`src/rtl/rca_pipe_if.sv`:
```
// Handshake bundle for rca_pipe: operand input side plus registered result side.
// Carries ovf only when RCA_OVF_EN is defined.
interface rca_pipe_if #(
    parameter int unsigned WIDTH = 16
);
    logic [WIDTH-1:0] a;
    logic [WIDTH-1:0] b;
    logic             cin;
    logic             in_valid;
    logic             in_ready;
    logic [WIDTH-1:0] sum;
    logic             cout;
    logic             out_valid;
    logic             out_ready;
`ifdef RCA_OVF_EN
    logic             ovf;

    modport master (
        output a, b, cin, in_valid, out_ready,
        input  in_ready, sum, cout, out_valid, ovf
    );
    modport slave (
        input  a, b, cin, in_valid, out_ready,
        output in_ready, sum, cout, out_valid, ovf
    );
`else
    modport master (
        output a, b, cin, in_valid, out_ready,
        input  in_ready, sum, cout, out_valid
    );
    modport slave (
        input  a, b, cin, in_valid, out_ready,
        output in_ready, sum, cout, out_valid
    );
`endif
endinterface

```
`src/rtl/rca_pipe.sv`:
```
// Pipelined ripple-carry adder: WIDTH bits in STAGES carry-chain segments with valid/ready
// backpressure. Optional signed-overflow output enabled by macro RCA_OVF_EN.
module rca_pipe #(
    parameter int unsigned WIDTH  = 16,
    parameter int unsigned STAGES = 4
) (
    input logic       clk,
    input logic       rst,
    rca_pipe_if.slave bus
);
    localparam int NS = int'(STAGES);
    localparam int CW = int'(WIDTH / STAGES);

    logic [STAGES-1:0] vld_q;
    logic [STAGES-1:0] cy_q;
    logic [WIDTH-1:0]  res_q [STAGES];
    logic [WIDTH-1:0]  opa_q [STAGES];
    logic [WIDTH-1:0]  opb_q [STAGES];

    logic [STAGES-1:0] src_v;
    logic [STAGES-1:0] src_c;
    logic [WIDTH-1:0]  src_a [STAGES];
    logic [WIDTH-1:0]  src_b [STAGES];
    logic [WIDTH-1:0]  src_r [STAGES];

    logic [STAGES-1:0] ld;
    logic [STAGES-1:0] cy_d;
    logic [WIDTH-1:0]  res_d [STAGES];
    logic [WIDTH-1:0]  opa_d [STAGES];
    logic [WIDTH-1:0]  opb_d [STAGES];
    logic              carry;
    int                idx;
`ifdef RCA_OVF_EN
    logic              msb_ci;
    logic              ovf_q;
`endif

    // Stage k consumes what stage k-1 registered; stage 0 consumes the input port.
    assign src_v[0] = bus.in_valid;
    assign src_c[0] = bus.cin;
    assign src_a[0] = bus.a;
    assign src_b[0] = bus.b;
    assign src_r[0] = '0;

    for (genvar k = 1; k < NS; k++) begin : g_link
        assign src_v[k] = vld_q[k-1];
        assign src_c[k] = cy_q[k-1];
        assign src_a[k] = opa_q[k-1];
        assign src_b[k] = opb_q[k-1];
        assign src_r[k] = res_q[k-1];
    end

    // A stage may load when it is empty or its content moves on this cycle.
    always_comb begin : ready_chain
        ld         = '0;
        ld[NS-1]   = ~vld_q[NS-1] | bus.out_ready;
        for (int k = NS - 2; k >= 0; k--) begin
            ld[k] = ~vld_q[k] | ld[k+1];
        end
    end

    // Each stage ripples its own CW-bit segment; consumed operand bits are zeroed so the
    // deskew registers only carry what is still to be added.
    always_comb begin : seg_add
        carry = 1'b0;
        idx   = 0;
`ifdef RCA_OVF_EN
        msb_ci = 1'b0;
`endif
        for (int k = 0; k < NS; k++) begin
            res_d[k] = src_r[k];
            opa_d[k] = src_a[k];
            opb_d[k] = src_b[k];
            carry    = src_c[k];
            for (int i = 0; i < CW; i++) begin
                idx = k * CW + i;
`ifdef RCA_OVF_EN
                if (k == NS - 1 && i == CW - 1) msb_ci = carry;
`endif
                res_d[k][idx] = src_a[k][idx] ^ src_b[k][idx] ^ carry;
                carry         = (src_a[k][idx] & src_b[k][idx]) |
                                (carry & (src_a[k][idx] ^ src_b[k][idx]));
                opa_d[k][idx] = 1'b0;
                opb_d[k][idx] = 1'b0;
            end
            cy_d[k] = carry;
        end
    end

    always_ff @(posedge clk or posedge rst) begin
        if (rst) begin
            vld_q <= '0;
            cy_q  <= '0;
            for (int k = 0; k < NS; k++) begin
                res_q[k] <= '0;
                opa_q[k] <= '0;
                opb_q[k] <= '0;
            end
`ifdef RCA_OVF_EN
            ovf_q <= 1'b0;
`endif
        end else begin
            for (int k = 0; k < NS; k++) begin
                if (ld[k]) begin
                    vld_q[k] <= src_v[k];
                    // Data only moves with a valid token, so a bubble leaves it untouched.
                    if (src_v[k]) begin
                        res_q[k] <= res_d[k];
                        opa_q[k] <= opa_d[k];
                        opb_q[k] <= opb_d[k];
                        cy_q[k]  <= cy_d[k];
                    end
                end
            end
`ifdef RCA_OVF_EN
            if (ld[NS-1] && src_v[NS-1]) ovf_q <= msb_ci ^ cy_d[NS-1];
`endif
        end
    end

    assign bus.in_ready  = ld[0] & ~rst;
    assign bus.sum       = res_q[NS-1];
    assign bus.cout      = cy_q[NS-1];
    assign bus.out_valid = vld_q[NS-1];
`ifdef RCA_OVF_EN
    assign bus.ovf       = ovf_q;
`endif

endmodule
```
`src/flat_wrapper.sv`:
```
// flat-port wrapper written by rule: the top's interface ports become plain ports
module rca_pipe_flat 
#(
    parameter int unsigned WIDTH  = 16,
    parameter int unsigned STAGES = 4
)
  (clk, rst, bus_a, bus_b, bus_cin, bus_in_valid, bus_out_ready, bus_in_ready, bus_sum, bus_cout, bus_out_valid);
  rca_pipe_if #(.WIDTH(WIDTH)) bus_i ();
  input logic clk;
  input logic rst;
  input wire logic [$bits(bus_i.a)-1:0] bus_a;
  input wire logic [$bits(bus_i.b)-1:0] bus_b;
  input wire logic [$bits(bus_i.cin)-1:0] bus_cin;
  input wire logic [$bits(bus_i.in_valid)-1:0] bus_in_valid;
  input wire logic [$bits(bus_i.out_ready)-1:0] bus_out_ready;
  output wire logic [$bits(bus_i.in_ready)-1:0] bus_in_ready;
  output wire logic [$bits(bus_i.sum)-1:0] bus_sum;
  output wire logic [$bits(bus_i.cout)-1:0] bus_cout;
  output wire logic [$bits(bus_i.out_valid)-1:0] bus_out_valid;
  assign bus_i.a = bus_a;
  assign bus_i.b = bus_b;
  assign bus_i.cin = bus_cin;
  assign bus_i.in_valid = bus_in_valid;
  assign bus_i.out_ready = bus_out_ready;
  assign bus_in_ready = bus_i.in_ready;
  assign bus_sum = bus_i.sum;
  assign bus_cout = bus_i.cout;
  assign bus_out_valid = bus_i.out_valid;
  rca_pipe #(.WIDTH(WIDTH), .STAGES(STAGES)) u_core (.clk(clk), .rst(rst), .bus(bus_i));
endmodule
```
`config.mk`:
```
export PLATFORM = ihp-sg13g2
export DESIGN_NAME = rca_pipe_flat
export DESIGN_NICKNAME = d
export VERILOG_FILES = /design/src/rtl/rca_pipe_if.sv /design/src/rtl/rca_pipe.sv /design/src/flat_wrapper.sv
export SDC_FILE = /design/constraint.sdc
export NUM_CORES = 1
export LEC_CHECK = 0
export ABC_AREA = 1
export BUFFER_PORTS_ARGS = -buffer_cell sg13g2_buf_2
export CORE_MARGIN = 22
export CORE_UTILIZATION = 25
export CTS_CLUSTER_SIZE = 5
export DETAILED_ROUTE_END_ITERATION = 6
export GPL_TIMING_DRIVEN = 0
export PLACE_DENSITY = 0.38
export SLEW_MARGIN = 20
export SYNTH_ARGS = -nofsm -noshare
export SYNTH_HDL_FRONTEND = slang
export SYNTH_SLANG_ARGS = --single-unit
```
`constraint.sdc`:
```
create_clock -name clk -period 2.6 [get_ports clk]
set_input_delay 0 -clock clk [delete_from_list [all_inputs] [get_ports clk]]
set_output_delay 0 -clock clk [all_outputs]
set_load 0.01 [all_outputs]
```
==> impl_metrics.ini, run 1 <==
[layout]
area_growth_pct = 25.6
multi_input_area_um2 = 2530
final_cells = 493
nets = 532
diodes = 0
nFillCells = 1902
drive_above_1_share_pct = 18.9
seq_area_um2 = 4700
final_util_pct = 32.2

[timing]
drv_fanout = 1
rsz0062_at_grt = no
hold_viol_final = 0
setup_violations = 0
tightest_slew_ns = 0.266
relSlewSlack_pct = 89.4
fin_setup_tns_ns = 0
period_share_pct = 70.0
slew_violations = 0
fin_worst_skew_ns = 0.00768
max_freq_mhz = 550
finalCriticalPeriod_ns = 1.82

[cts]
clock_latency_ns = 0.30
clockBufferDepth = 2
cts_tree = done
clk_pin_slew_ns = 0.03
root_buffer = buf_8
h-tree-depth = 4
clock_sinks = 96
cts_setup_buffers = 0
postCtsHoldBufs = 29
cts_buffers = 17
cts_resized = 0

[logic_synthesis]
synthesis.instances = 363
synthesis.nets = 400
yosysSeqAreaShare_pct = 62.3
synth_mux_area_share_pct = 11.8
synth_comb_area_leader = multiplexers
synth.yosys.warnings = 1
synth_area_um2 = 7550
syn-mean-instance-area_um2 = 20.8
synth_seq_cells = 96
synth_cell_types = 22
yosys.area_share.simple_pct = 10.9
synth-compound-area-share_pct = 6.34
synth_xor_area_share_pct = 4.42

[die]
fp.dieW_um = 218
nWellTaps = 0
design.die.area_um2 = 47400
start_util_pct = 25.6
io_pins = 56
rows = 45
chipHeight_um = 218
core_area_um2 = 29500

[drt]
drt-initial-drc-count = 69
ant_nets = 0
dr_total_vias = 2721
drt-pass1-iter-count = 4
drc = 0
viasPerCell = 5.52
wirelength_mm = 13.5
wire_per_inst_um = 27.3

[flow_run]
drv_cap = 0

[setup_path]
path_cells = nand3_1, nor2_2, nand2_2, nand2_2, buf_8, a21oi_1, dlygate4sd3_1, a22oi_1, dlygate4sd3_1
r2r_slack_ns = 0.78
cp_max_fo = 4
crit_required_ns = 2.78
cp-start-kind = flop
cp_slowest_cell = dlygate4sd3_1
critPathKind = reg2reg
slowest_delay_ns = 0.38
critical_path.top_delay_family = buffers and inverters
endpoint_kind = flop
worst_ep_arrival_time_ns = 2.00
cp_num_buf_inv = 3

[min_path]
hold_path_class = in2reg

[global_routing]
globalRoute.totalOverflow = 0
grt_max_degree = 17
grt_pass1_wl_mm = 20.9
antenna_found_initial = 0
grt_pass1_vias = 3146
grt_usage_pct = 3.99

[power_and_ir_drop]
p_leak_nw = 1320
vdd_drop_max_uv = 3260
pwr_density_cell_nw_per_um2 = 529

[place]
dpl.cell_count = 447
io_buffers = 55
hpwl_mm = 10.7
finalWeightedCongestion = 0.517

[run_status]
status = finished, violations left
violations = fanout limit
per-stage QoR:
stage | setup slack, ns | power (W) | hold slack, ns | area [um2]
finish | 0.781 | 0.00502 | 0.0218 | 9480
global route | 0.645 | 0.00528 | 0.0111 | 9480
CTS | 0.766 | 0.00510 | 0.00736 | 9480
detailed placement | 0.883 | 0.00371 | 0.179 | 8260
global placement | -0.0208 | 0.00369 | 0.174 | 8050
floorplan | 0.737 | 0.00338 | 0.0353 | 7550
worst min-delay path: stages:
cell and delay (ns):
buf_2 0.06, xor2_1 0.08, xnor2_1 0.09, o21ai_1 0.05
power by group:
group	total [W]	internal [W]	switching [W]
Sequential	0.00278	0.00261	0.000169
Clock	0.00134	0.000920	0.000423
Combinational	0.000893	0.000485	0.000407
Total	0.00502	0.00401	0.00100
layout make-up:
cell class                      instances  share of cell area, %
Multi-Input combinational cell        228                   26.6
Buffer                                 11                   1.74
Clock buffer                           17                   7.90
Timing Repair Buffer                  113                   12.5
Sequential cell                        96                   49.6
Inverter                               28                   1.63
cell families after synthesis:
logic type / count (synthesis)
simple gates: 108
mux: 49
xor+xnor: 23
compound gates: 48
flops: 96
buf+inv: 39
synthesized netlist by cell type, drive strengths merged:
| master | instances | area [um2] |
|---|---|---|
| inv | 28 | 154 |
| xor2 | 12 | 174 |
| a22oi | 3 | 32.5 |
| nor2 | 34 | 254 |
| xnor2 | 11 | 160 |
| nand2 | 60 | 443 |
| nand3 | 9 | 81.6 |
| nand2b | 3 | 27.2 |
| a21oi | 31 | 319 |
| o21ai | 14 | 127 |
| mux2 | 49 | 889 |
| dfrbpq | 96 | 4700 |
| and2 | 1 | 9.07 |
| buf | 11 | 165 |
| nor2b | 1 | 9.07 |
layout by cell type (no fill, tap or decap), drive strengths merged:
cell / n
mux2: 49
xnor2: 11
a21oi: 31
dlygate4sd3: 29
xor2: 12
nand3: 9
inv: 28
nand2: 60
and2: 1
o21ai: 14
a22oi: 3
nand2b: 3
nor2: 34
buf: 112
dfrbpq: 96
nor2b: 1
flip-flops by register name (all words and copies together) (netlist names):
name and flops:
u_core.res_d 24, u_core.bus.sum 16, u_core.opa_q 12, u_core.vld_q 4, u_core.opa_d 12, u_core.opb_q 12, u_core.opb_d 12, u_core.cy_q 4
final timing paths:
check / startpoint / to / depth (start not counted)
min in group asynchronous: rst / u_core.vld_q[3]$_DFFE_PP0P_ / 3
min: bus_b[1] / u_core.res_d[33]$_DFFE_PP0P_ / 4
max: u_core.vld_q[3]$_DFFE_PP0P_ / u_core.cy_q[0]$_DFFE_PP0P_ / 9
min reg2reg: u_core.opb_d[46]$_DFFE_PP0P_ / u_core.opb_d[30]$_DFFE_PP0P_ / 2
max in group asynchronous: rst / u_core.cy_q[1]$_DFFE_PP0P_ / 5
max reg2reg: u_core.vld_q[3]$_DFFE_PP0P_ / u_core.cy_q[0]$_DFFE_PP0P_ / 9
routing by layer:
layer   global-route usage (%)  wire length, um
Metal3                    7.24             6810
Metal2                    8.86             6620
Metal5                       0                0
Metal4                       0               20
Power figures use the tool's default switching activity.
==> run 2: changes to the inputs <==
Clock period 2.6 ns to 1.8 ns, I/O delays scaled along.
==> impl_metrics.ini, run 2 (same netlist as run 1, synthesis figures left out) <==
[setup_path]
endpoint_kind = flop
worst_ep_arrival_time_ns = 1.73
cp_max_fo = 8
cp-start-kind = flop
crit_required_ns = 1.97
critPathKind = reg2reg

[layout]
largest_reg_flops = 24
area_growth_pct = 26.0
nets = 534
final_cells = 495
final_cell_mix = dfrbpq_1 (96), buf_2 (59), nand2_1 (58), mux2_1 (49), nor2_1 (32)
diodes = 0
final_common_cell = dfrbpq_1
drive_above_1_share_pct = 19.2

[run_status]
violations = fanout limit
status = finished, violations left

[timing]
timing.hold.ws_ns = 0.0209
hold_viol_final = 0
finalCriticalPeriod_ns = 1.57
fin_setup_tns_ns = 0
rsz0062_at_grt = no
tightest_slew_ns = 0.265
drv_fanout = 1
max_freq_mhz = 638
period_share_pct = 87.0
fin_worst_skew_ns = 0.00266
slew_violations = 0
relSlewSlack_pct = 89.4
setup_violations = 0

[die]
fp.dieW_um = 218
io_pins = 56
nWellTaps = 0
start_util_pct = 25.6
chipHeight_um = 218
core_area_um2 = 29500
design.die.area_um2 = 47400
rows = 45

[cts]
root_buffer = buf_8
clock_latency_ns = 0.29
cts_setup_buffers = 0
clk_pin_slew_ns = 0.03
clockBufferDepth = 2
cts_tree = done
cts_buffers = 17
clock_sinks = 96
h-tree-depth = 4

[global_routing]
globalRoute.totalOverflow = 0
antenna_found_initial = 0
grt_max_degree = 17
grt_pass1_vias = 3113
grt_usage_pct = 4.04
grt_pass1_wl_mm = 21.0

[power_and_ir_drop]
p_leak_nw = 1310
pwr_density_cell_nw_per_um2 = 762
vdd_drop_max_uv = 12500

[drt]
drt-pass1-iter-count = 4
wirelength_mm = 13.5
drt-initial-drc-count = 78
ant_nets = 0
dr_total_vias = 2739
wire_per_inst_um = 27.2
drc = 0
viasPerCell = 5.53

[place]
finalWeightedCongestion = 0.507
dpl.cell_count = 448
io_buffers = 55
hpwl_mm = 10.8

[flow_run]
drv_cap = 0

[min_path]
hold_path_class = in2reg
==> run 2: worst max-delay path, cell delays in order, from the launching register on <==
cell      delay (ns)
dfrbpq_1        0.20
nand3_1         0.21
nor2_2          0.18
nand2_2         0.08
nand2_2         0.07
buf_8           0.09
buf_2           0.16
buf_8           0.11
buf_1           0.23
a21oi_1         0.11
==> run 2: final timing paths <==
kind	to	startpoint	cells after the start	slack, ns
worst max-delay path	u_core.opb_d[40]$_DFFE_PP0P_	u_core.vld_q[3]$_DFFE_PP0P_	9	0.23
worst min-delay path	u_core.res_d[33]$_DFFE_PP0P_	bus_b[1]	4	0.02
worst max register to register	u_core.opb_d[40]$_DFFE_PP0P_	u_core.vld_q[3]$_DFFE_PP0P_	9	0.23
worst min register to register	u_core.res_d[11]$_DFFE_PP0P_	u_core.res_d[11]$_DFFE_PP0P_	2	0.29
max in group asynchronous	u_core.cy_q[1]$_DFFE_PP0P_	rst	5	1.30
min in group asynchronous	u_core.opb_q[42]$_DFFE_PP0P_	rst	4	0.19
==> run 2: power breakdown <==
part	internal (W)	switching (W)	total (W)
registers	0.00377	0.000250	0.00402
clock network	0.00133	0.000612	0.00194
logic	0.000701	0.000587	0.00129
==> run 2: area by class of cell <==
| cell class | count | area (um2) |
|---|---|---|
| Buffer | 11 | 165 |
| Clock buffer | 17 | 749 |
| Fill cell | 1933 | 20000 |
| Inverter | 28 | 156 |
| Multi-Input combinational cell | 228 | 2530 |
| Sequential cell | 96 | 4700 |
| Timing Repair Buffer | 115 | 1210 |
==> run 2: per-layer routing <==
layer | up-vias | track usage, % | wire, um
Metal1 | 1544 | - | -
Metal2 | 1187 | 9.13 | 6660
Metal3 | 8 | 7.22 | 6780
Metal4 | 0 | 0 | 26
Metal5 | - | 0 | 0
==> run 2: per-stage QoR <==
step / util, % / total power [W] / setup slack [ns] / cell area [um2]
6_report: 32.3 / 0.00725 / 0.234 / 9510
5_1_grt: 32.3 / 0.00762 / 0.0699 / 9510
4_1_cts: 32.2 / 0.00735 / 0.0794 / 9510
3_5_place_dp: 28.0 / 0.00534 / 0.104 / 8270
3_3_place_gp: 27.3 / 0.00531 / 0.289 / 8050
2_1_floorplan: - / 0.00488 / 0.753 / 7550
==> run 2: timing repair <==
item | in CTS | in global routing
endpoints found under the hold margin | 29 | 0
setup endpoints to repair | 0 | 9
hold buffers | 30 | 0
resized for setup | 0 | 1
==> run 3: changes to the inputs <==
Settings changed: BUFFER_PORTS_ARGS -buffer_cell sg13g2_buf_2 to default, DONT_BUFFER_PORTS from default to 1, PLACE_DENSITY 0.38 to 0.36.
==> impl_metrics.ini, run 3 (same netlist as run 1, synthesis figures left out) <==
[layout]
final_cells = 454
final_util_pct = 31.4
diodes = 0
area_growth_pct = 22.4
drive_above_1_share_pct = 9.25
final_common_cell = dfrbpq_1
nets = 493
nFillCells = 1896
largest_reg_flops = 24
final_cell_mix = dfrbpq_1 (96), nand2_1 (58), mux2_1 (49), dlygate4sd3_1 (44), nor2_1 (32)

[die]
chipHeight_um = 218
design.die.area_um2 = 47400
fp.dieW_um = 218
core_area_um2 = 29500
rows = 45
nWellTaps = 0
start_util_pct = 25.6
io_pins = 56

[place]
finalWeightedCongestion = 0.499
hpwl_mm = 10.6
dpl.cell_count = 393
io_buffers = 0

[timing]
hold_viol_final = 0
timing.hold.ws_ns = 0.0584
tightest_slew_ns = 0.380
fin_worst_skew_ns = 0.00578
fin_setup_tns_ns = 0
drv_fanout = 1
slew_violations = 0
max_freq_mhz = 625
rsz0062_at_grt = no
setup_violations = 0
relSlewSlack_pct = 84.9
finalCriticalPeriod_ns = 1.60
period_share_pct = 88.9

[drt]
viasPerCell = 5.70
drt-pass1-iter-count = 4
metal3_length_mm = 6.46
drt-initial-drc-count = 47
drt-metal2-wl_mm = 7.25
dr_wl_metal4_um = 22
wirelength_mm = 13.7
ant_nets = 0
wire_per_inst_um = 30.2
dr_total_vias = 2590
drc = 0

[min_path]
hold_path_class = in2out

[setup_path]
critPathKind = in2reg
endpoint_kind = flop
r2r_slack_ns = 0.26
worst_ep_arrival_time_ns = 1.78
cp_max_fo = 2
crit_required_ns = 1.98
cp-start-kind = input pin

[cts]
cts_buffers = 17
h-tree-depth = 4
cts_tree = done
root_buffer = buf_8
clk_pin_slew_ns = 0.03
cts_setup_buffers = 0
clockBufferDepth = 2
clock_latency_ns = 0.30
clock_sinks = 96

[run_status]
status = finished, violations left
violations = fanout limit

[power_and_ir_drop]
vdd_drop_max_uv = 5640
pwr_density_cell_nw_per_um2 = 777
p_leak_nw = 1330

[global_routing]
grt_max_degree = 17
globalRoute.totalOverflow = 0
antenna_found_initial = 0
grt_pass1_vias = 2893
grt_pass1_wl_mm = 20.5
grt_usage_pct = 4.07

[flow_run]
drv_cap = 0
==> run 3: cell count changes in the layout (fill, tap and decap cells not counted), sizes merged <==
| cell | change |
|---|---|
| buf | -55 |
| dlygate4sd3 | +14 |
==> run 3: critical path: stages <==
cell and delay, ns:
dlygate4sd3_1 0.38, xor2_1 0.11, dlygate4sd3_1 0.40, xnor2_1 0.09
dlygate4sd3_1 0.38, a21oi_1 0.06, dlygate4sd3_1 0.37
==> run 3: worst paths after layout <==
check	from	end	cells after the start
max	bus_a[2]	u_core.res_d[34]$_DFFE_PP0P_	7
min	rst	bus_in_ready	1
max reg2reg	u_core.vld_q[3]$_DFFE_PP0P_	u_core.res_d[33]$_DFFE_PP0P_	10
min reg2reg	u_core.opb_d[44]$_DFFE_PP0P_	u_core.opb_d[28]$_DFFE_PP0P_	2
max in group asynchronous	rst	u_core.bus.sum[1]$_DFFE_PP0P_	4
min in group asynchronous	rst	u_core.res_d[7]$_DFFE_PP0P_	3
==> run 3: cell type report <==
cell class                 count  area [um2]  share of cell area (%)
timing repair buffer          74         942                    10.2
clock buffer                  17         749                    8.11
sequential                    96        4700                    50.9
inverter                      28         156                    1.69
multi-input combinational    228        2530                    27.3
buffer                        11         165                    1.79
==> run 3: through the flow <==
stage | total power (W) | instance area, um2 | worst slack (ns)
floorplan | 0.00488 | 7550 | 0.753
global placement | 0.00518 | 7550 | 0.342
detailed placement | 0.00521 | 7770 | -0.0404
CTS | 0.00729 | 9240 | 0.0928
global route | 0.00753 | 9240 | 0.0468
finish | 0.00718 | 9240 | 0.199
==> run 3: layer usage <==
layer / up-vias / track usage [%] / part of all wire, %
Metal2: 1127 / 9.59 / 53
Metal4: 0 / 0 / 0.16
Metal3: 4 / 6.97 / 47
Metal1: 1459 / - / -
Metal5: - / 0 / 0
==> run 3: where the power goes <==
part | internal, W | total (W) | switching [W]
combinational | 0.000628 | 0.00113 | 0.000502
sequential | 0.00377 | 0.00408 | 0.000314
clock | 0.00133 | 0.00196 | 0.000629
==> run 3: what timing repair did <==
action	in CTS	in global routing
resized for setup	1	2
hold buffers	44	0
endpoints found under the setup margin	9	9
hold endpoints to repair	32	0
